--- src/rtl/fetch_decode_queue_if.sv ---
// Fetch/decode queue bus: fetch-side push handshake, decode-side head and
// pop handshake, flush controls and occupancy.
interface fetch_decode_queue_if #(
  parameter int unsigned DEPTH  = 4,
  parameter int unsigned PC_W   = 32,
  parameter int unsigned INST_W = 32
);
  localparam int unsigned CNT_W = $clog2(DEPTH) + 1;

  logic              in_valid;
  logic              in_ready;
  logic [PC_W-1:0]   in_pc;
  logic [INST_W-1:0] in_inst;
  logic              out_valid;
  logic              out_ready;
  logic [PC_W-1:0]   out_pc;
  logic [INST_W-1:0] out_inst;
  logic [5:0]        out_class;
  logic              flush;
  logic              flush_keep;
  logic [CNT_W-1:0]  count;

  modport master (
    output in_valid, in_pc, in_inst, out_ready, flush, flush_keep,
    input  in_ready, out_valid, out_pc, out_inst, out_class, count
  );

  modport slave (
    input  in_valid, in_pc, in_inst, out_ready, flush, flush_keep,
    output in_ready, out_valid, out_pc, out_inst, out_class, count
  );
endinterface

--- src/rtl/fetch_decode_queue.sv ---
// DEPTH-entry fetch->decode instruction FIFO with push-time predecode and
// delay-slot-preserving flush. Optional same-cycle bypass: FETCH_DECODE_QUEUE_BYPASS_EN.
module fetch_decode_queue #(
  parameter int unsigned DEPTH  = 4,
  parameter int unsigned PC_W   = 32,
  parameter int unsigned INST_W = 32
) (
  input  logic                 clk,
  input  logic                 reset,
  fetch_decode_queue_if.slave  bus
);
  localparam int unsigned PTR_W = $clog2(DEPTH);
  localparam int unsigned CNT_W = $clog2(DEPTH) + 1;
  localparam int unsigned CLS_W = 6;

  logic [PC_W-1:0]   pc_mem   [DEPTH];
  logic [INST_W-1:0] inst_mem [DEPTH];
  logic [CLS_W-1:0]  cls_mem  [DEPTH];

  logic [PTR_W-1:0] rd_ptr, wr_ptr, rd_ptr_nxt, wr_ptr_nxt;
  logic [CNT_W-1:0] count_q, count_nxt, remain;
  logic             empty, full, in_ready_c, push, pop_mem, bypass_take, write;
  logic [CLS_W-1:0] in_cls;

  logic              out_valid_c;
  logic [PC_W-1:0]   out_pc_c;
  logic [INST_W-1:0] out_inst_c;
  logic [CLS_W-1:0]  out_class_c;

  // Class bits: [0] branch, [1] j/jal, [2] jr/jalr, [3] mul/div, [4] lw, [5] sw.
  function automatic logic [CLS_W-1:0] predecode(input logic [5:0] op,
                                                 input logic [4:0] rt,
                                                 input logic [5:0] fn);
    logic [CLS_W-1:0] c;
    c    = '0;
    c[0] = (op[5:2] == 4'b0001) | ((op == 6'b000001) & (rt[3:1] == 3'b000));
    c[1] = (op[5:1] == 5'b00001);
    c[2] = (op == 6'b000000) & (fn[5:1] == 5'b00100);
    c[3] = (op == 6'b000000) & (fn[5:2] == 4'b0110);
    c[4] = (op == 6'b100011);
    c[5] = (op == 6'b101011);
    return c;
  endfunction

  assign in_cls     = predecode(bus.in_inst[31:26], bus.in_inst[20:16], bus.in_inst[5:0]);
  assign empty      = (count_q == '0);
  assign full       = (count_q == CNT_W'(DEPTH));
  assign in_ready_c = ~reset & ~bus.flush & ~full;
  assign push       = bus.in_valid & in_ready_c;
  assign pop_mem    = ~empty & bus.out_ready;

`ifdef FETCH_DECODE_QUEUE_BYPASS_EN
  // Empty queue with a consumer ready: the instruction never touches storage.
  assign bypass_take = empty & push & bus.out_ready;
`else
  assign bypass_take = 1'b0;
`endif

  assign write      = push & ~bypass_take;
  assign remain     = count_q - CNT_W'(pop_mem);
  assign rd_ptr_nxt = rd_ptr + PTR_W'(pop_mem);

  // Occupancy and write pointer; flush rebuilds them around the post-pop head.
  always_comb begin
    count_nxt  = remain + CNT_W'(write);
    wr_ptr_nxt = wr_ptr + PTR_W'(write);
    if (bus.flush) begin
      if (bus.flush_keep && (remain != '0)) begin
        count_nxt  = CNT_W'(1);
        wr_ptr_nxt = rd_ptr_nxt + PTR_W'(1);
      end else begin
        count_nxt  = '0;
        wr_ptr_nxt = rd_ptr_nxt;
      end
    end
  end

  always_comb begin
    out_valid_c = ~empty;
    out_pc_c    = pc_mem[rd_ptr];
    out_inst_c  = inst_mem[rd_ptr];
    out_class_c = cls_mem[rd_ptr];
`ifdef FETCH_DECODE_QUEUE_BYPASS_EN
    if (empty && push) begin
      out_valid_c = 1'b1;
      out_pc_c    = bus.in_pc;
      out_inst_c  = bus.in_inst;
      out_class_c = in_cls;
    end
`endif
  end

  always_ff @(posedge clk) begin
    if (reset) begin
      count_q <= '0;
      rd_ptr  <= '0;
      wr_ptr  <= '0;
      for (int i = 0; i < int'(DEPTH); i++) begin
        pc_mem[i]   <= '0;
        inst_mem[i] <= '0;
        cls_mem[i]  <= '0;
      end
    end else begin
      count_q <= count_nxt;
      rd_ptr  <= rd_ptr_nxt;
      wr_ptr  <= wr_ptr_nxt;
      if (write) begin
        pc_mem[wr_ptr]   <= bus.in_pc;
        inst_mem[wr_ptr] <= bus.in_inst;
        cls_mem[wr_ptr]  <= in_cls;
      end
    end
  end

  assign bus.in_ready  = in_ready_c;
  assign bus.out_valid = out_valid_c;
  assign bus.out_pc    = out_pc_c;
  assign bus.out_inst  = out_inst_c;
  assign bus.out_class = out_class_c;
  assign bus.count     = count_q;
endmodule
--- src/flat_wrapper.sv ---
// flat-port wrapper written by rule: the top's interface ports become plain ports
module fetch_decode_queue_flat 
#(
  parameter int unsigned DEPTH  = 4,
  parameter int unsigned PC_W   = 32,
  parameter int unsigned INST_W = 32
)
  (clk, reset, bus_in_valid, bus_in_pc, bus_in_inst, bus_out_ready, bus_flush, bus_flush_keep, bus_in_ready, bus_out_valid, bus_out_pc, bus_out_inst, bus_out_class, bus_count);
  fetch_decode_queue_if #(.DEPTH(DEPTH), .PC_W(PC_W), .INST_W(INST_W)) bus_i ();
  input  logic clk;
  input  logic reset;
  input wire logic [$bits(bus_i.in_valid)-1:0] bus_in_valid;
  input wire logic [$bits(bus_i.in_pc)-1:0] bus_in_pc;
  input wire logic [$bits(bus_i.in_inst)-1:0] bus_in_inst;
  input wire logic [$bits(bus_i.out_ready)-1:0] bus_out_ready;
  input wire logic [$bits(bus_i.flush)-1:0] bus_flush;
  input wire logic [$bits(bus_i.flush_keep)-1:0] bus_flush_keep;
  output wire logic [$bits(bus_i.in_ready)-1:0] bus_in_ready;
  output wire logic [$bits(bus_i.out_valid)-1:0] bus_out_valid;
  output wire logic [$bits(bus_i.out_pc)-1:0] bus_out_pc;
  output wire logic [$bits(bus_i.out_inst)-1:0] bus_out_inst;
  output wire logic [$bits(bus_i.out_class)-1:0] bus_out_class;
  output wire logic [$bits(bus_i.count)-1:0] bus_count;
  assign bus_i.in_valid = bus_in_valid;
  assign bus_i.in_pc = bus_in_pc;
  assign bus_i.in_inst = bus_in_inst;
  assign bus_i.out_ready = bus_out_ready;
  assign bus_i.flush = bus_flush;
  assign bus_i.flush_keep = bus_flush_keep;
  assign bus_in_ready = bus_i.in_ready;
  assign bus_out_valid = bus_i.out_valid;
  assign bus_out_pc = bus_i.out_pc;
  assign bus_out_inst = bus_i.out_inst;
  assign bus_out_class = bus_i.out_class;
  assign bus_count = bus_i.count;
  fetch_decode_queue #(.DEPTH(DEPTH), .PC_W(PC_W), .INST_W(INST_W)) u_core (.clk(clk), .reset(reset), .bus(bus_i));
endmodule
--- config.mk ---
export PLATFORM = ihp-sg13g2
export DESIGN_NAME = fetch_decode_queue_flat
export DESIGN_NICKNAME = d
export VERILOG_FILES = /design/src/rtl/fetch_decode_queue_if.sv /design/src/rtl/fetch_decode_queue.sv /design/src/flat_wrapper.sv
export SDC_FILE = /design/constraint.sdc
export NUM_CORES = 1
export LEC_CHECK = 0
export BUFFER_PORTS_ARGS = -buffer_cell sg13g2_buf_4
export CAP_MARGIN = 20
export CORE_UTILIZATION = 56
export DETAILED_ROUTE_END_ITERATION = 8
export PLACE_DENSITY = 0.75
export REMOVE_ABC_BUFFERS = 1
export SKIP_CTS_REPAIR_TIMING = 1
export SLEW_MARGIN = 40
export SYNTH_ARGS = -nofsm -noshare
export SYNTH_HDL_FRONTEND = slang
export SYNTH_SLANG_ARGS = --single-unit
export TNS_END_PERCENT = 5
--- constraint.sdc ---
create_clock -name clk -period 1.9 [get_ports clk]
set_input_delay 0 -clock clk [delete_from_list [all_inputs] [get_ports clk]]
set_output_delay 0 -clock clk [all_outputs]
set_load 0.1 [all_outputs]
--- ihp-sg13g2_excerpts/config.mk ---
# From ihp-sg13g2/config.mk (excerpt)
# A value set with ?= is a default, which the design's own settings replace.
export DONT_USE_CELLS += \
sg13g2_lgcp_1 \
sg13g2_sighold \
sg13g2_slgcp_1 \
sg13g2_dfrbp_2
export MIN_ROUTING_LAYER    ?= Metal2
export MAX_ROUTING_LAYER    ?= Metal5
--- ihp-sg13g2_excerpts/tech.lef ---
# From ihp-sg13g2/lef/sg13g2_tech.lef (excerpt)
LAYER Metal2
  TYPE ROUTING ;
  DIRECTION VERTICAL ;
  PITCH 0.48 ;
  WIDTH 0.20 ;
END Metal2
LAYER Metal3
  TYPE ROUTING ;
  DIRECTION HORIZONTAL ;
  PITCH 0.42 ;
  WIDTH 0.20 ;
END Metal3
LAYER Metal4
  TYPE ROUTING ;
  DIRECTION VERTICAL ;
  PITCH 0.48 ;
  WIDTH 0.20 ;
END Metal4
LAYER Metal5
  TYPE ROUTING ;
  DIRECTION HORIZONTAL ;
  PITCH 0.42 ;
  WIDTH 0.20 ;
END Metal5
# From ihp-sg13g2/lef/sg13g2_stdcell.lef (excerpt)
SITE CoreSite
  CLASS CORE ;
  SIZE 0.48 BY 3.78 ;
END CoreSite
--- ihp-sg13g2_excerpts/setRC.tcl ---
# From ihp-sg13g2/setRC.tcl (excerpt)
# kohm/um and pF/um, for estimates until the routed wires are extracted.
set_layer_rc -layer Metal2 -resistance 2.53519E-03 -capacitance 1.69121E-04
set_layer_rc -layer Metal3 -resistance 1.54329E-03 -capacitance 1.82832E-04
set_layer_rc -layer Metal4 -resistance 6.31424E-04 -capacitance 1.66454E-04
set_layer_rc -layer Metal5 -resistance 6.84051E-04 -capacitance 8.57431E-05
set_wire_rc -signal -resistance 2.07259E-03 -capacitance 1.73072E-04
set_wire_rc -clock -resistance 2.48603E-03 -capacitance 1.44812E-04
--- ihp-sg13g2_excerpts/cells.lib ---
/* Excerpt of the cell library that the flow read, with its values unchanged. It holds, for a
   selection of cell families, the type with the most total area after synthesis of run 1. It also
   covers part of the worst setup path after layout of run 1. Some of that path's arcs have their
   delay table, with only the index points near the path's slews and loads. Of an arc's conditions,
   only those that set its delay on the path are kept. Everything else is left out. */
/* ihp-sg13g2/lib/sg13g2_stdcell_typ_1p20V_25C.lib */
library (sg13g2_stdcell_typ_1p20V_25C) {
  delay_model : table_lookup;
  capacitive_load_unit (1,pf);
  leakage_power_unit : "1pW";
  time_unit : "1ns";
  voltage_unit : "1V";
  nom_temperature : 25;
  nom_voltage : 1.2;
  operating_conditions (sg13g2_stdcell_typ_1p20V_25C) {
    process : 1;
    temperature : 25;
    voltage : 1.2;
  }
  lu_table_template (TIMING_DELAY_7x7ds1) {
    variable_1 : input_net_transition;
    variable_2 : total_output_net_capacitance;
  }
  cell (sg13g2_buf_1) {
    area : 7.2576;
    pin (X) {
      direction : "output";
      function : "A";
      timing () {
        related_pin : "A";
        timing_sense : positive_unate;
        timing_type : combinational;
        cell_rise (TIMING_DELAY_7x7ds1) {
          index_1 ("0.0186, 0.0966");
          index_2 ("0.039, 0.0648, 0.108");
          values ( \
            "0.158891, 0.230819, 0.350969", \
            "0.192875, 0.26469, 0.385024" \
          );
        }
      }
    }
    pin (A) {
      direction : "input";
      capacitance : 0.00226339;
      rise_capacitance : 0.00229273;
      fall_capacitance : 0.00223405;
    }
  }
  cell (sg13g2_buf_4) {
    area : 14.5152;
    pin (X) {
      direction : "output";
      function : "A";
      timing () {
        related_pin : "A";
        timing_sense : positive_unate;
        timing_type : combinational;
        cell_rise (TIMING_DELAY_7x7ds1) {
          index_1 ("0.174, 0.3294");
          index_2 ("0.001, 0.0936, 0.156");
          values ( \
            "0.142069, 0.221334, 0.264958", \
            "0.186016, 0.270647, 0.313167" \
          );
        }
      }
    }
    pin (A) {
      direction : "input";
      capacitance : 0.00370215;
      rise_capacitance : 0.0038592;
      fall_capacitance : 0.00354511;
    }
  }
  cell (sg13g2_dfrbpq_1) {
    area : 48.9888;
    cell_leakage_power : 510.516;
    pin (Q) {
      direction : "output";
      function : "IQ";
      timing () {
        related_pin : "CLK";
        timing_sense : non_unate;
        timing_type : rising_edge;
        cell_rise (TIMING_DELAY_7x7ds1) {
          index_1 ("0.0186, 0.0966");
          index_2 ("0.039, 0.0648, 0.108");
          values ( \
            "0.264872, 0.336742, 0.456284", \
            "0.303134, 0.374646, 0.494267" \
          );
        }
      }
    }
    pin (CLK) {
      direction : "input";
      capacitance : 0.00276968;
      rise_capacitance : 0.00296935;
      fall_capacitance : 0.00253673;
    }
    pin (D) {
      direction : "input";
      capacitance : 0.00141962;
      rise_capacitance : 0.00140953;
      fall_capacitance : 0.00142972;
    }
    pin (RESET_B) {
      direction : "input";
      capacitance : 0.00508666;
      rise_capacitance : 0.00509659;
      fall_capacitance : 0.00507838;
    }
    ff (IQ,IQN) {
      clear : "RESET_B'";
      clocked_on : "CLK";
      next_state : "D";
    }
  }
  cell (sg13g2_mux4_1) {
    area : 38.1024;
    cell_leakage_power : 464.975;
    pin (X) {
      direction : "output";
      function : "(A0*(!S0*!S1))+(A1*(S0*!S1))+(A2*(!S0*S1))+(A3*(S0*S1))";
      timing () {
        related_pin : "S0";
        timing_sense : negative_unate;
        timing_type : combinational;
        when : "(A2 * !A3 * S1)";
        cell_fall (TIMING_DELAY_7x7ds1) {
          index_1 ("0.3294, 0.6408");
          index_2 ("0.001, 0.0234, 0.039");
          values ( \
            "0.296848, 0.377372, 0.417106", \
            "0.352369, 0.433161, 0.472763" \
          );
        }
      }
    }
    pin (A0) {
      direction : "input";
      capacitance : 0.0027824;
      rise_capacitance : 0.00282588;
      fall_capacitance : 0.00273892;
    }
    pin (A1) {
      direction : "input";
      capacitance : 0.00275974;
      rise_capacitance : 0.00280055;
      fall_capacitance : 0.00271894;
    }
    pin (A2) {
      direction : "input";
      capacitance : 0.00278105;
      rise_capacitance : 0.0028228;
      fall_capacitance : 0.0027393;
    }
    pin (A3) {
      direction : "input";
      capacitance : 0.00284281;
      rise_capacitance : 0.00288339;
      fall_capacitance : 0.00280222;
    }
    pin (S0) {
      direction : "input";
      capacitance : 0.00824878;
      rise_capacitance : 0.00983066;
      fall_capacitance : 0.0066669;
    }
    pin (S1) {
      direction : "input";
      capacitance : 0.00501805;
      rise_capacitance : 0.0050733;
      fall_capacitance : 0.0049628;
    }
  }
  cell (sg13g2_nand2_1) {
    area : 7.2576;
    cell_leakage_power : 81.2456;
    pin (Y) {
      direction : "output";
      function : "!(A*B)";
    }
    pin (A) {
      direction : "input";
      capacitance : 0.00288593;
      rise_capacitance : 0.00292764;
      fall_capacitance : 0.00284422;
    }
    pin (B) {
      direction : "input";
      capacitance : 0.00297812;
      rise_capacitance : 0.00309603;
      fall_capacitance : 0.0028602;
    }
  }
  cell (sg13g2_o21ai_1) {
    area : 9.072;
    cell_leakage_power : 126.64;
    pin (Y) {
      direction : "output";
      function : "!((A1+A2)*B1)";
    }
    pin (A1) {
      direction : "input";
      capacitance : 0.00337155;
      rise_capacitance : 0.00346418;
      fall_capacitance : 0.00327892;
    }
    pin (A2) {
      direction : "input";
      capacitance : 0.0033406;
      rise_capacitance : 0.00352754;
      fall_capacitance : 0.00315366;
    }
    pin (B1) {
      direction : "input";
      capacitance : 0.00320963;
      rise_capacitance : 0.00329962;
      fall_capacitance : 0.00311964;
    }
  }
}
# Yosys cells after proc, flatten, opt, wreduce, memory -nomap -nowiden

Memories as Yosys holds them, arrays and structs flattened. A register that Yosys moved wholly into a read port is not among the register bits.
Cells that the tools add are included.

Register bits after elaboration: 7
Input bits: 70
Logic and storage cells: 60
Memory bits (writable): 280
Memories kept: 3

Reductions and logical operators: 8
Eq/ne operators: 8
Mux-type cells: 21
Add/sub/neg operators: 5
Bitwise logic cells: 12

Memory list:

| name            | words | width | rd ports | clocked after memory_dff | write ports | line                     | source |
|---|---|---|---|---|---|---|---|
| u_core.inst_mem | 4     | 32    | 1        | 1                        | 4           | fetch_decode_queue.sv:17 | `logic [INST_W-1:0] inst_mem [DEPTH];` |
| u_core.pc_mem   | 4     | 32    | 1        | 1                        | 4           | fetch_decode_queue.sv:16 | `logic [PC_W-1:0] pc_mem [DEPTH];` |
| u_core.cls_mem  | 4     | 6     | 1        | 1                        | 4           | fetch_decode_queue.sv:18 | `logic [CLS_W-1:0] cls_mem [DEPTH];` |

Operator list:

| operator                                                              | count |
|---|---|
| 32-bit two-way mux                                                    | 2 |
| 32-bit OR reduction                                                   | 2 |
| 2-bit two-way mux                                                     | 8 |
| 6-bit equality test, second input constant                            | 2 |
| 1-bit two-way mux                                                     | 9 |
| 1-bit AND                                                             | 7 |
| 6-bit by 1-bit equality test with 1-bit output, second input constant | 1 |
| 3-bit logical NOT                                                     | 2 |
| 6-bit logical NOT                                                     | 1 |
| 6-bit two-way mux                                                     | 1 |
| 6-bit OR reduction                                                    | 1 |
| 5-bit by 1-bit equality test with 1-bit output, second input constant | 1 |
| 5-bit by 3-bit equality test with 1-bit output, second input constant | 1 |
| 2-bit by 1-bit adder with 2-bit output                                | 2 |
| 4-bit by 1-bit equality test with 1-bit output, second input constant | 1 |
| 4-bit by 3-bit equality test with 1-bit output, second input constant | 1 |
| 1-bit NOT                                                             | 4 |
| 3-bit by 1-bit adder with 3-bit output                                | 1 |
| 3-bit equality test, second input constant                            | 1 |
| 3-bit two-way mux                                                     | 1 |
| 3-bit nonzero test                                                    | 1 |
| 3-bit by 1-bit subtractor with 3-bit output                           | 1 |
| 2-bit by 1-bit adder with 2-bit output, second input constant         | 1 |
| 1-bit logical AND                                                     | 1 |
| 1-bit bitwise OR                                                      | 1 |

# Longest topological paths before layout

Gate-level depths: netlist of run 1.

Word-level depth: 9
Depth in mapped cells: 10
Gate-level depth less buffers: 5

# Least setup slack after synthesis of run 1

Ideal clock, no wire load.

Path kind: register to register
Start point: reg u_core.count_q[2] (netlist: u_core.bus.count[2])
End point: reg u_core.wr_ptr[0]
Stages on the path, launching flop included: 6
Arrival: 1559 ps
Slack: 202 ps
Buffers on the path: 1
Library setup time: 139 ps
Cells stage by stage: dfrbpq_1 buf_1 nor2_1 nand2_1 and4_1 nor4_1

Word-level cells in the longest chain between the ends: 8
Elaborated cells on any way between the ends: 15
Those cells by class: 4 x add/sub; 1 x eq/ne; 2 x mux; 5 x bitwise; 3 x reduce/logical

RTL lines:

| item                                        | line                      | source |
|---|---|---|
| from (decl)                                 | fetch_decode_queue.sv:21  | `logic [CNT_W-1:0] count_q, count_nxt, remain;` |
| from (signal assigned)                      | fetch_decode_queue.sv:104 | `count_q <= count_nxt;` |
| 3-bit logical NOT *                         | fetch_decode_queue.sv:46  | `assign empty = (count_q == '0);` |
| 1-bit NOT *                                 | -                         |  |
| net bus_out_valid                           | flat_wrapper.sv:19        | `output wire logic [$bits(bus_i.out_valid)-1:0] bus_out_valid;` |
| 1-bit AND *                                 | fetch_decode_queue.sv:50  | `assign pop_mem = ~empty & bus.out_ready;` |
| 3-bit by 1-bit subtractor with 3-bit output | fetch_decode_queue.sv:60  | `assign remain = count_q - CNT_W'(pop_mem);` |
| 3-bit nonzero test                          | fetch_decode_queue.sv:68  | `if (bus.flush_keep && (remain != '0)) begin` |
| 1-bit logical AND                           | fetch_decode_queue.sv:68  |  |
| 2-bit two-way mux *                         | fetch_decode_queue.sv:68  |  |
| 2-bit two-way mux *                         | fetch_decode_queue.sv:67  | `if (bus.flush) begin` |
| to (signal assigned)                        | fetch_decode_queue.sv:106 | `wr_ptr <= wr_ptr_nxt;` |
| to (decl)                                   | fetch_decode_queue.sv:20  | `logic [PTR_W-1:0] rd_ptr, wr_ptr, rd_ptr_nxt, wr_ptr_nxt;` |

Mark *: on every way through the listed nets, which the timed path passes. The rest lies on a longest branch.
A chain may end at the register's enable or synchronous reset.

# Use of the excerpt's cells after synthesis of run 1

Cells by type:

| library cell                  | count | area (um^2) |
|---|---|---|
| dfrbpq_1                      | 287   | 14059.8 |
| nand2_1                       | 531   | 3853.8 |
| mux4_1                        | 70    | 2667.2 |
| o21ai_1                       | 281   | 2549.2 |
| buf_1                         | 34    | 246.8 |
| buf_4                         | 13    | 188.7 |
| types not in the excerpt (28) | 180   | 2385.9 |
| all cells                     | 1396  | 25951.4 |

# Slew, load and delay along the final worst setup path of run 1

Extracted parasitics: loads include the wires, and delays are computed at the effective capacitance, not at the whole load.

Path kind: register to output
Launch clock arrival: 0.3076 ns

Arc by arc:

| library cell | arc      | edge in and out | wire delay to the input (ns) | slew at the input (ns) | output load (pF) | arc delay (ns) | output arrival (ns) |
|---|---|---|---|---|---|---|---|
| dfrbpq_1     | CLK to Q | rise to rise    | 0.0000                       | 0.0267                 | 0.0498           | 0.2980         | 0.6056 |
| buf_4        | A to X   | rise to rise    | 0.0021                       | 0.2067                 | 0.0673           | 0.2062         | 0.8138 |
| buf_1        | A to X   | rise to rise    | 0.0055                       | 0.0877                 | 0.0820           | 0.3075         | 1.1268 |
| mux4_1       | S0 to X  | rise to fall    | 0.0004                       | 0.3366                 | 0.0105           | 0.3324         | 1.4596 |
| buf_4        | A to X   | fall to fall    | 0.0002                       | 0.0653                 | 0.1052           | 0.1549         | 1.6147 |

Arrival: 1.6167 ns
Data required time: 1.9000 ns
Slack: 0.2833 ns

==> qor.csv, run 1 <==
stage;metric;value;unit
floorplanning;start_util;57.1;%
critical_path;endpoint_kind;output pin;
synth;syn_area;26000;µm²
critical_path;crit_arrival;1.62;ns
sta;timing.fmax;619;MHz
floorplanning;die_w;250;µm
global_routing;grt_first_pass_wirelength;77100;µm
critical_path;r2r-end;u_core.pc_mem[2][14];
synth;ys_types;34;
global_routing;grt_pass1_vias;11192;
clock_tree;cts_tree;done;
routing;routed_wl;50900;µm
clock_tree;htree_num_levels;3;
sta;rsz0062_at_grt;no;
sta;slew_viol_final;0;
critical_path;r2r-start;u_core.bus.count[0];
power_and_ir_drop;peakVddDrop;0.0169;V
critical_path;cp-start-kind;flop;
critical_path;r2r_cells;8;
flow_run;maxCapViolCount;0;
clock_tree;clk_pin_slew;0.03;ns
critical_path;cp.depth;4;
floorplanning;ios;145;
floorplanning;placementRows;56;
critical_path;reg2reg_slack;0.35;ns
final_layout;final_common_cell;nand2_1;
sta;max-slew-margin-rel;80.2;%
global_routing;grt.overflow.total;0;
synth;ys_seq_elements;287;
critical_path;crit_buf_inv;3;
sta;whs;0.0243;ns
sta;worst_slew_pin_slew;0.497;ns
place;dpl_worst_slack;0.411;ns
routing;first_iter_violations;596;
power_and_ir_drop;clkPwrFrac;34.7;%
routing;first_pass_iters;5;
min_path;hp-class;input pin to flop;
synth;synth.avg_cell_area;18.6;µm²
critical_path;setup.worst_path.start;u_core.rd_ptr[0];
sta;finalCritPeriodShare;85.1;%
power_and_ir_drop;powerDensity;450;nW/µm²
final_layout;drive_gt1_share;11.1;%
power_and_ir_drop;sw_frac_of_total;17.3;%
final_layout;diodes;0;
critical_path;path_max_fanout;7;
final_layout;nNetsFinal;2088;
sta;fin_crit;1.62;ns
power_and_ir_drop;internal-power;12.3;mW
critical_path;endpoint;bus_out_pc[12];
status;outcome;finished clean;
routing;wl_per_cell;25.2;µm
sta;setup_slack;0.283;ns
clock_tree;cts_sinks;287;
routing;routed-wl-metal4;1350;µm
floorplanning;die_h;250;µm
place;portBuffers;144;
critical_path;cp_top_family;buffers and inverters;
sta;setup_violations;0;
clock_tree;insertion_delay;0.31;ns
critical_path;cp_data_required_time;1.90;ns
sta;hold_viol_final;0;
routing;via_per_inst;5.61;
place;dp.cells;1904;
clock_tree;root_buffer;buf_8;
critical_path;path_cells;buf_4 -> buf_1 -> mux4_1 -> buf_4;
synth;yosysSeqAreaShare;54.2;%
place;gp_congestion;0.504;
clock_tree;clock_path_buffers;3;
power_and_ir_drop;seq_power_share;56.8;%
critical_path;slowest_delay;0.33;ns
critical_path;critPathKind;flop to output pin;
synth;synth_warnings;1;
final_layout;instances_no_fill;2021;
routing;drc;0;
synth;ys.flop_type;dfrbpq_1;
routing;vias;11345;
critical_path;crit_slowest_cell;mux4_1;
clock_tree;numCtsBuffers;45;
synth;synth_cells;1396;
final_layout;synthToLayoutAreaGrowth;27.4;%
floorplanning;core_area;45400;µm²
global_routing;grt_max_degree;9;
routing;wl_metal2;28500;µm
place;dp_hpwl;38400;µm
final_layout;layout_common_cells;nand2_1 (531), dfrbpq_1 (287), tiehi (287);
routing;ant_nets;0;
power_and_ir_drop;comb_power_share;8.5;%
power_and_ir_drop;leakagePower;1000;nW
global_routing;grtUsageTotal;10.3;%
global_routing;grt_antenna_before_repair;0;
critical_path;crit_top_cell;buf_4;
power_and_ir_drop;power.switching;2.57;mW
floorplanning;die_area;62600;µm²
floorplanning;tapCellCount;0;
sta;drv_fanout;0;
sta;skew;0.0131;ns
routing;wl_metal3;21100;µm
metrics by stage:
step	area, µm²	TNS, ns	power, mW	util, %
after floorplan	26200	-744.73	9.34	-
after global placement	29900	0	9.66	65.9
after detailed placement	29900	0	9.68	65.9
after CTS	32000	0	14.8	70.4
after global routing	33100	0	15.2	72.8
final	33100	0	14.9	72.8
sequential cells by signal, summed over array words and instances (netlist names):
| register | cells |
|---|---|
| u_core.bus.count | 3 |
| u_core.inst_mem | 128 |
| u_core.cls_mem | 24 |
| u_core.wr_ptr | 2 |
| u_core.pc_mem | 128 |
| u_core.rd_ptr | 2 |
kinds of logic after synthesis:
kind of cell	Yosys count	synth area share (%)
AND/OR/NAND/NOR	599	17.4
buffers and inverters	133	7.02
multiplexers	74	10.6
XOR/XNOR	5	0.280
other	1	0.0280
AO/OA/AOI/OAI	297	10.5
flip-flops	287	54.2
worst min path at each step:
| stage | startpoint | endpoint | depth (start not counted) |
|---|---|---|---|
| final | bus_in_valid | u_core.bus.count[2] | 4 |
| after global routing | bus_in_valid | u_core.bus.count[2] | 4 |
| after CTS | reset | u_core.rd_ptr[0] | 2 |
| after detailed placement | reset | u_core.rd_ptr[0] | 2 |
| after global placement | reset | u_core.rd_ptr[0] | 2 |
| after floorplan | reset | u_core.bus.count[0] | 1 |
power by group through the flow:
stage,logic [mW],clock network (mW),registers [mW]
after floorplan,0.802,0,8.54
after global placement,1.14,0,8.52
after detailed placement,1.16,0,8.53
after CTS,1.16,5.20,8.46
after global routing,1.34,5.43,8.47
final,1.26,5.17,8.46
metal layers:
metal	part of all wire, %	up-vias	track usage (%)
Metal5	0	-	0
Metal3	41	233	15.7
Metal1	-	5992	-
Metal2	56	5120	26.6
Metal4	2.7	0	0.0139
synth_stat cells (4+ instances only):
| cell type | n | share of area, % |
|---|---|---|
| buf_1 | 34 | 0.95 |
| a21oi_1 | 8 | 0.28 |
| nand3_1 | 13 | 0.45 |
| inv_1 | 7 | 0.15 |
| nand2b_1 | 6 | 0.21 |
| nor2_1 | 16 | 0.45 |
| dfrbpq_1 | 287 | 54 |
| buf_4 | 13 | 0.73 |
| mux2_1 | 4 | 0.28 |
| a21o_1 | 5 | 0.24 |
| nor2b_1 | 4 | 0.14 |
| nor3_1 | 7 | 0.24 |
| o21ai_1 | 281 | 9.8 |
| buf_2 | 37 | 1.3 |
| buf_8 | 41 | 3.7 |
| mux4_1 | 70 | 10 |
| xnor2_1 | 4 | 0.22 |
| nand2_1 | 531 | 15 |
| nand4_1 | 4 | 0.17 |
final cells by class:
class / instances / area, µm²
inverters: 7 / 38.1
repair buffers: 415 / 4780
fillers: 1938 / 12400
tie cells: 287 / 2080
multi-input cells: 975 / 10100
flip-flops and latches: 287 / 14100
clock inverters: 1 / 5.44
clock buffers: 49 / 2030
tightest hold or removal path, stage by stage:
cell    delay, ns
buf_4        0.08
and2_1       0.11
nor2_1       0.07
nor4_1       0.05
(Power assumes the default switching activity.)
==> inputs of run 2 (changes only) <==
- PLACE_DENSITY: 0.75 -> 0.87
==> qor.csv, run 2 (same netlist as run 1, synthesis figures left out) <==
stage;metric;value;unit;change
sta;setup_slack;0.197;ns;was 0.283 ns
clock_tree;clk_pin_slew;0.03;ns;about the same
routing;first_pass_iters;5;;unchanged
routing;wl_metal3;20700;µm;was 21100 µm
clock_tree;clock_path_buffers;3;;unchanged
routing;routed-wl-metal4;2650;µm;was 1350 µm
floorplanning;start_util;57.1;%;unchanged
final_layout;synthToLayoutAreaGrowth;27.1;%;was 27.4%
min_path;hold_depth;3;;was 4
routing;routed_wl;53300;µm;was 50900 µm
critical_path;cp_data_required_time;1.90;ns;about the same
routing;drc;0;;unchanged
sta;tns;0;ns;unchanged
final_layout;diodes;0;;unchanged
power_and_ir_drop;leakagePower;1020;nW;was 1000 nW
clock_tree;insertion_delay;0.30;ns;was 0.31 ns
global_routing;grt_use_metal2;28.2;%;was 26.6%
floorplanning;tapCellCount;0;;unchanged
sta;max-slew-margin-rel;82.2;%;was 80.2%
min_path;hp-start;reset;;was bus_in_valid
power_and_ir_drop;peakVddDrop;0.0103;V;was 0.0169 V
sta;timing.fmax;587;MHz;was 619 MHz
critical_path;cp-start-kind;flop;;unchanged
global_routing;gr-max-usage-layer;Metal2;;unchanged
clock_tree;cts_sinks;287;;unchanged
final_layout;layout_common_cells;nand2_1 (531), dfrbpq_1 (287), tiehi (287);;unchanged
floorplanning;ios;145;;unchanged
critical_path;r2r-start;u_core.bus.count[0];;unchanged
power_and_ir_drop;clkPwrFrac;34.7;%;about the same
sta;slew_viol_final;0;;unchanged
global_routing;grt_first_pass_wirelength;80100;µm;was 77100 µm
routing;via_per_inst;5.83;;was 5.61
status;outcome;finished clean;;unchanged
global_routing;metal4_usage;0.555;%;was 0.0139%
routing;wl_metal2;29900;µm;was 28500 µm
global_routing;gr-usage-metal3;15.3;%;was 15.7%
place;dpl_worst_slack;0.356;ns;was 0.411 ns
critical_path;r2r_cells;8;;unchanged
sta;fin_crit;1.70;ns;was 1.62 ns
critical_path;critPathKind;flop to output pin;;unchanged
final_layout;final_common_cell;nand2_1;;unchanged
critical_path;reg2reg_slack;0.23;ns;was 0.35 ns
place;dp_hpwl;39400;µm;was 38400 µm
power_and_ir_drop;powerDensity;452;nW/µm²;was 450 nW/µm²
sta;finalCritPeriodShare;89.6;%;was 85.1%
place;dp.cells;1889;;was 1904
final_layout;top_regs;u_core.inst_mem: 128 flops, u_core.pc_mem: 128 flops, u_core.cls_mem: 24 flops;;unchanged
power_and_ir_drop;power.switching;2.59;mW;was 2.57 mW
routing;vias;11696;;was 11345
place;portBuffers;144;;unchanged
final_layout;drive_gt1_share;11.2;%;was 11.1%
routing;wl_per_cell;26.5;µm;was 25.2 µm
routing;first_iter_violations;823;;was 596
clock_tree;root_buffer;buf_8;;unchanged
power_and_ir_drop;seq_power_share;56.8;%;about the same
power_and_ir_drop;sw_frac_of_total;17.4;%;was 17.3%
flow_run;maxCapViolCount;0;;unchanged
clock_tree;htree_num_levels;3;;unchanged
floorplanning;core_area;45400;µm²;unchanged
critical_path;setup.worst_path.start;u_core.rd_ptr[0];;unchanged
place;gp_congestion;0.517;;was 0.504
final_layout;nNetsFinal;2074;;was 2088
sta;setup_violations;0;;unchanged
floorplanning;die_area;62600;µm²;unchanged
sta;worst_slew_pin_slew;0.446;ns;was 0.497 ns
routing;ant_nets;0;;unchanged
power_and_ir_drop;comb_power_share;8.5;%;about the same
sta;drv_fanout;0;;unchanged
critical_path;endpoint_kind;output pin;;unchanged
floorplanning;die_h;250;µm;unchanged
critical_path;path_max_fanout;8;;was 7
floorplanning;placementRows;56;;unchanged
min_path;hp-class;input pin to flop;;unchanged
sta;rsz0062_at_grt;no;;unchanged
global_routing;grtUsageTotal;10.7;%;was 10.3%
final_layout;instances_no_fill;2007;;was 2021
critical_path;crit_arrival;1.70;ns;was 1.62 ns
global_routing;grt_antenna_before_repair;0;;unchanged
clock_tree;cts_tree;done;;unchanged
global_routing;grt.overflow.total;0;;unchanged
sta;hold_viol_final;0;;unchanged
global_routing;grt_max_degree;9;;unchanged
floorplanning;die_w;250;µm;unchanged
sta;skew;0.00951;ns;was 0.0131 ns
global_routing;grt_pass1_vias;11539;;was 11192
power_and_ir_drop;internal-power;12.3;mW;about the same
clock_tree;numCtsBuffers;45;;unchanged
[run 2: area by class of cell]
class                      instances  area (µm²)
clock buffer                      49        2030
clock inverter                     1        5.44
fill                            1883       12400
inverter                           7        38.1
multi-input combinational        975       10100
sequential                       287       14100
tie                              287        2080
timing repair buffer             401        4710
[run 2: metal layers]
metal   vias to the layer above  share of wire (%)
Metal3                      401                 39
Metal1                     5964                  -
Metal5                        -              0.026
Metal4                        4                5.0
Metal2                     5327                 56
[run 2: stage by stage]
stage                     hold WS, ns  power (mW)  area, µm²  utilization [%]
after floorplan                0.0558        9.34      26200                -
after global placement          0.170        9.66      29800             65.7
after detailed placement        0.173        9.68      29800             65.7
after CTS                      -0.161        14.8      31900             70.2
after global routing           0.0189        15.2      33000             72.6
final                          0.0291        14.9      33000             72.6
[run 2: path summary, 6_finish.rpt]
check | end
setup / recovery | bus_out_inst[26]
hold / removal | u_core.rd_ptr[1]
setup reg to reg | u_core.pc_mem[2][27]
hold reg to reg | u_core.pc_mem[3][1]
[run 2: power by group through the flow]
| stage | logic [mW] | clock network, mW | registers [mW] |
|---|---|---|---|
| 6_report | 1.27 | 5.18 | 8.47 |
| 5_1_grt | 1.35 | 5.41 | 8.47 |
| 4_1_cts | 1.16 | 5.20 | 8.46 |
| 3_5_place_dp | 1.15 | 0 | 8.53 |
| 3_3_place_gp | 1.13 | 0 | 8.52 |
| 2_1_floorplan | 0.802 | 0 | 8.54 |
[run 2: worst max-delay path, stage by stage, from the launching register on]
cell and delay (ns):
dfrbpq_1 0.36, buf_2 0.24, buf_1 0.31, mux4_1 0.33
buf_4 0.16
==> inputs of run 3 (changes only) <==
- CORE_UTILIZATION: 56 -> 60
- CTS_CLUSTER_DIAMETER: unset -> 100
- PLACE_DENSITY: 0.87 -> 0.92
==> qor.csv, run 3 (same netlist as run 1, synthesis figures left out) <==
stage;metric;value;unit;change
clock_tree;root_buffer;buf_8;;unchanged
critical_path;crit_buf_inv;3;;unchanged
final_layout;layout_common_cells;nand2_1 (531), dfrbpq_1 (287), tiehi (287);;unchanged
clock_tree;clock_path_buffers;3;;unchanged
place;gp_congestion;0.514;;was 0.517
sta;timing.fmax;574;MHz;was 587 MHz
routing;first_iter_violations;1066;;was 823
global_routing;grt_first_pass_wirelength;82300;µm;was 80100 µm
sta;max-slew-margin-rel;82.0;%;was 82.2%
critical_path;crit_top_cell;buf_1;;
clock_tree;cts_tree;done;;unchanged
global_routing;grtUsageTotal;11.7;%;was 10.7%
routing;vias;12103;;was 11696
min_path;hp-class;input pin to flop;;unchanged
sta;hold_viol_final;0;;unchanged
sta;whs;0.0327;ns;was 0.0291 ns
critical_path;crit_arrival;1.74;ns;was 1.70 ns
critical_path;cp-start-kind;flop;;unchanged
place;portBuffers;144;;unchanged
power_and_ir_drop;powerDensity;452;nW/µm²;about the same
sta;drv_fanout;0;;unchanged
floorplanning;ios;145;;unchanged
place;dpl_worst_slack;0.115;ns;was 0.356 ns
routing;first_pass_iters;5;;unchanged
final_layout;drive_gt1_share;11.9;%;was 11.2%
final_layout;fillerInstances;1576;;was 1883
clock_tree;numCtsBuffers;45;;unchanged
power_and_ir_drop;leakagePower;838;nW;was 1020 nW
critical_path;critPathKind;flop to output pin;;unchanged
sta;setup_violations;0;;unchanged
clock_tree;insertion_delay;0.30;ns;about the same
critical_path;cp_top_family;buffers and inverters;;unchanged
final_layout;top_regs;u_core.inst_mem: 128 flops, u_core.pc_mem: 128 flops, u_core.cls_mem: 24 flops;;unchanged
critical_path;path_cells;buf_1 -> buf_1 -> mux4_1 -> buf_4;;was buf_2 -> buf_1 -> mux4_1 -> buf_4
floorplanning;placementRows;54;;was 56
critical_path;cp_data_required_time;1.90;ns;about the same
sta;slew_viol_final;0;;unchanged
final_layout;diodes;0;;unchanged
routing;ant_nets;0;;unchanged
sta;setup_slack;0.156;ns;was 0.197 ns
sta;skew;0.00657;ns;was 0.00951 ns
floorplanning;tapCellCount;0;;unchanged
place;placed_cell_area;30000;µm²;was 29800 µm²
final_layout;synthToLayoutAreaGrowth;27.7;%;was 27.1%
clock_tree;htree_num_levels;3;;unchanged
critical_path;slowest_delay;0.40;ns;was 0.36 ns
global_routing;grt_max_degree;9;;unchanged
clock_tree;cts_sinks;287;;unchanged
final_layout;nNetsFinal;2083;;was 2074
critical_path;path_max_fanout;8;;unchanged
global_routing;grt.overflow.total;0;;unchanged
routing;routed-wl-metal4;3300;µm;was 2650 µm
sta;fin_crit;1.74;ns;was 1.70 ns
floorplanning;start_util;61.3;%;was 57.1%
routing;via_per_inst;6.00;;was 5.83
floorplanning;core_area;42300;µm²;was 45400 µm²
global_routing;grt_antenna_before_repair;0;;unchanged
routing;drc;0;;unchanged
routing;wl_metal2;30600;µm;was 29900 µm
routing;routed_wl;56000;µm;was 53300 µm
power_and_ir_drop;peakVddDrop;0.0203;V;was 0.0103 V
sta;finalCritPeriodShare;91.8;%;was 89.6%
place;dp_hpwl;39800;µm;was 39400 µm
critical_path;crit_slowest_cell;buf_1;;was dfrbpq_1
floorplanning;die_w;243;µm;was 250 µm
sta;tns;0;ns;unchanged
status;outcome;finished clean;;unchanged
sta;worst_slew_pin_slew;0.452;ns;was 0.446 ns
final_layout;final_common_cell;nand2_1;;unchanged
routing;wl_per_cell;27.8;µm;was 26.5 µm
floorplanning;die_area;59000;µm²;was 62600 µm²
routing;wl_metal3;22100;µm;was 20700 µm
global_routing;grt_pass1_vias;11721;;was 11539
floorplanning;die_h;243;µm;was 250 µm
final_layout;multi_input_area;10100;µm²;about the same
critical_path;endpoint_kind;output pin;;unchanged
final_layout;register_area;14100;µm²;unchanged
clock_tree;clk_pin_slew;0.03;ns;about the same
flow_run;maxCapViolCount;0;;unchanged
final_layout;design_area;33100;µm²;was 33000 µm²
## run 3: final cells by class
cell class              count  area share, %
clock buffers              49           6.12
clock inverters             1         0.0164
inverters                   7          0.115
multi-input cells         975           30.4
flip-flops and latches    287           42.4
tie cells                 287           6.29
repair buffers            410           14.7
## run 3: metal layers
metal   up-vias  share of wire [%]  GRT usage, %
Metal2     5609                 55          30.9
Metal4        0                5.9         0.348
Metal1     5974                  -             -
Metal5        -                  0             0
Metal3      520                 39          17.1
## run 3: through the flow
| stage | total power, mW | cells | util [%] |
|---|---|---|---|
| after floorplan | 9.34 | 1556 | - |
| after detailed placement | 9.70 | 1898 | 70.9 |
| after CTS | 14.8 | 1948 | 75.7 |
| after global routing | 15.3 | 2016 | 78.3 |
| after global placement | 9.67 | 1896 | 70.8 |
| final | 15.0 | 2016 | 78.3 |
## run 3: final timing paths
check	from	endpoint	slack, ns	cells past startpoint
worst max-delay path	u_core.rd_ptr[0]	bus_out_pc[8]	0.16	4
worst min-delay path	bus_in_valid	u_core.bus.count[0]	0.03	4
worst max register to register	u_core.bus.count[0]	u_core.pc_mem[3][31]	0.21	7
worst min register to register	u_core.pc_mem[3][11]	u_core.pc_mem[3][11]	0.28	2
## run 3: worst reg2reg max path: stages, from the launching register on
cell	delay, ns
dfrbpq_1	0.25
nor2_2	0.09
a21o_1	0.21
nor2_1	0.32
buf_2	0.23
buf_1	0.20
nand2_1	0.14
o21ai_1	0.12
## run 3: where the power goes
part,total (mW),switching [mW],internal (mW)
combinational,1.30,0.760,0.539
clock,5.20,1.80,3.40
sequential,8.47,0.0684,8.40
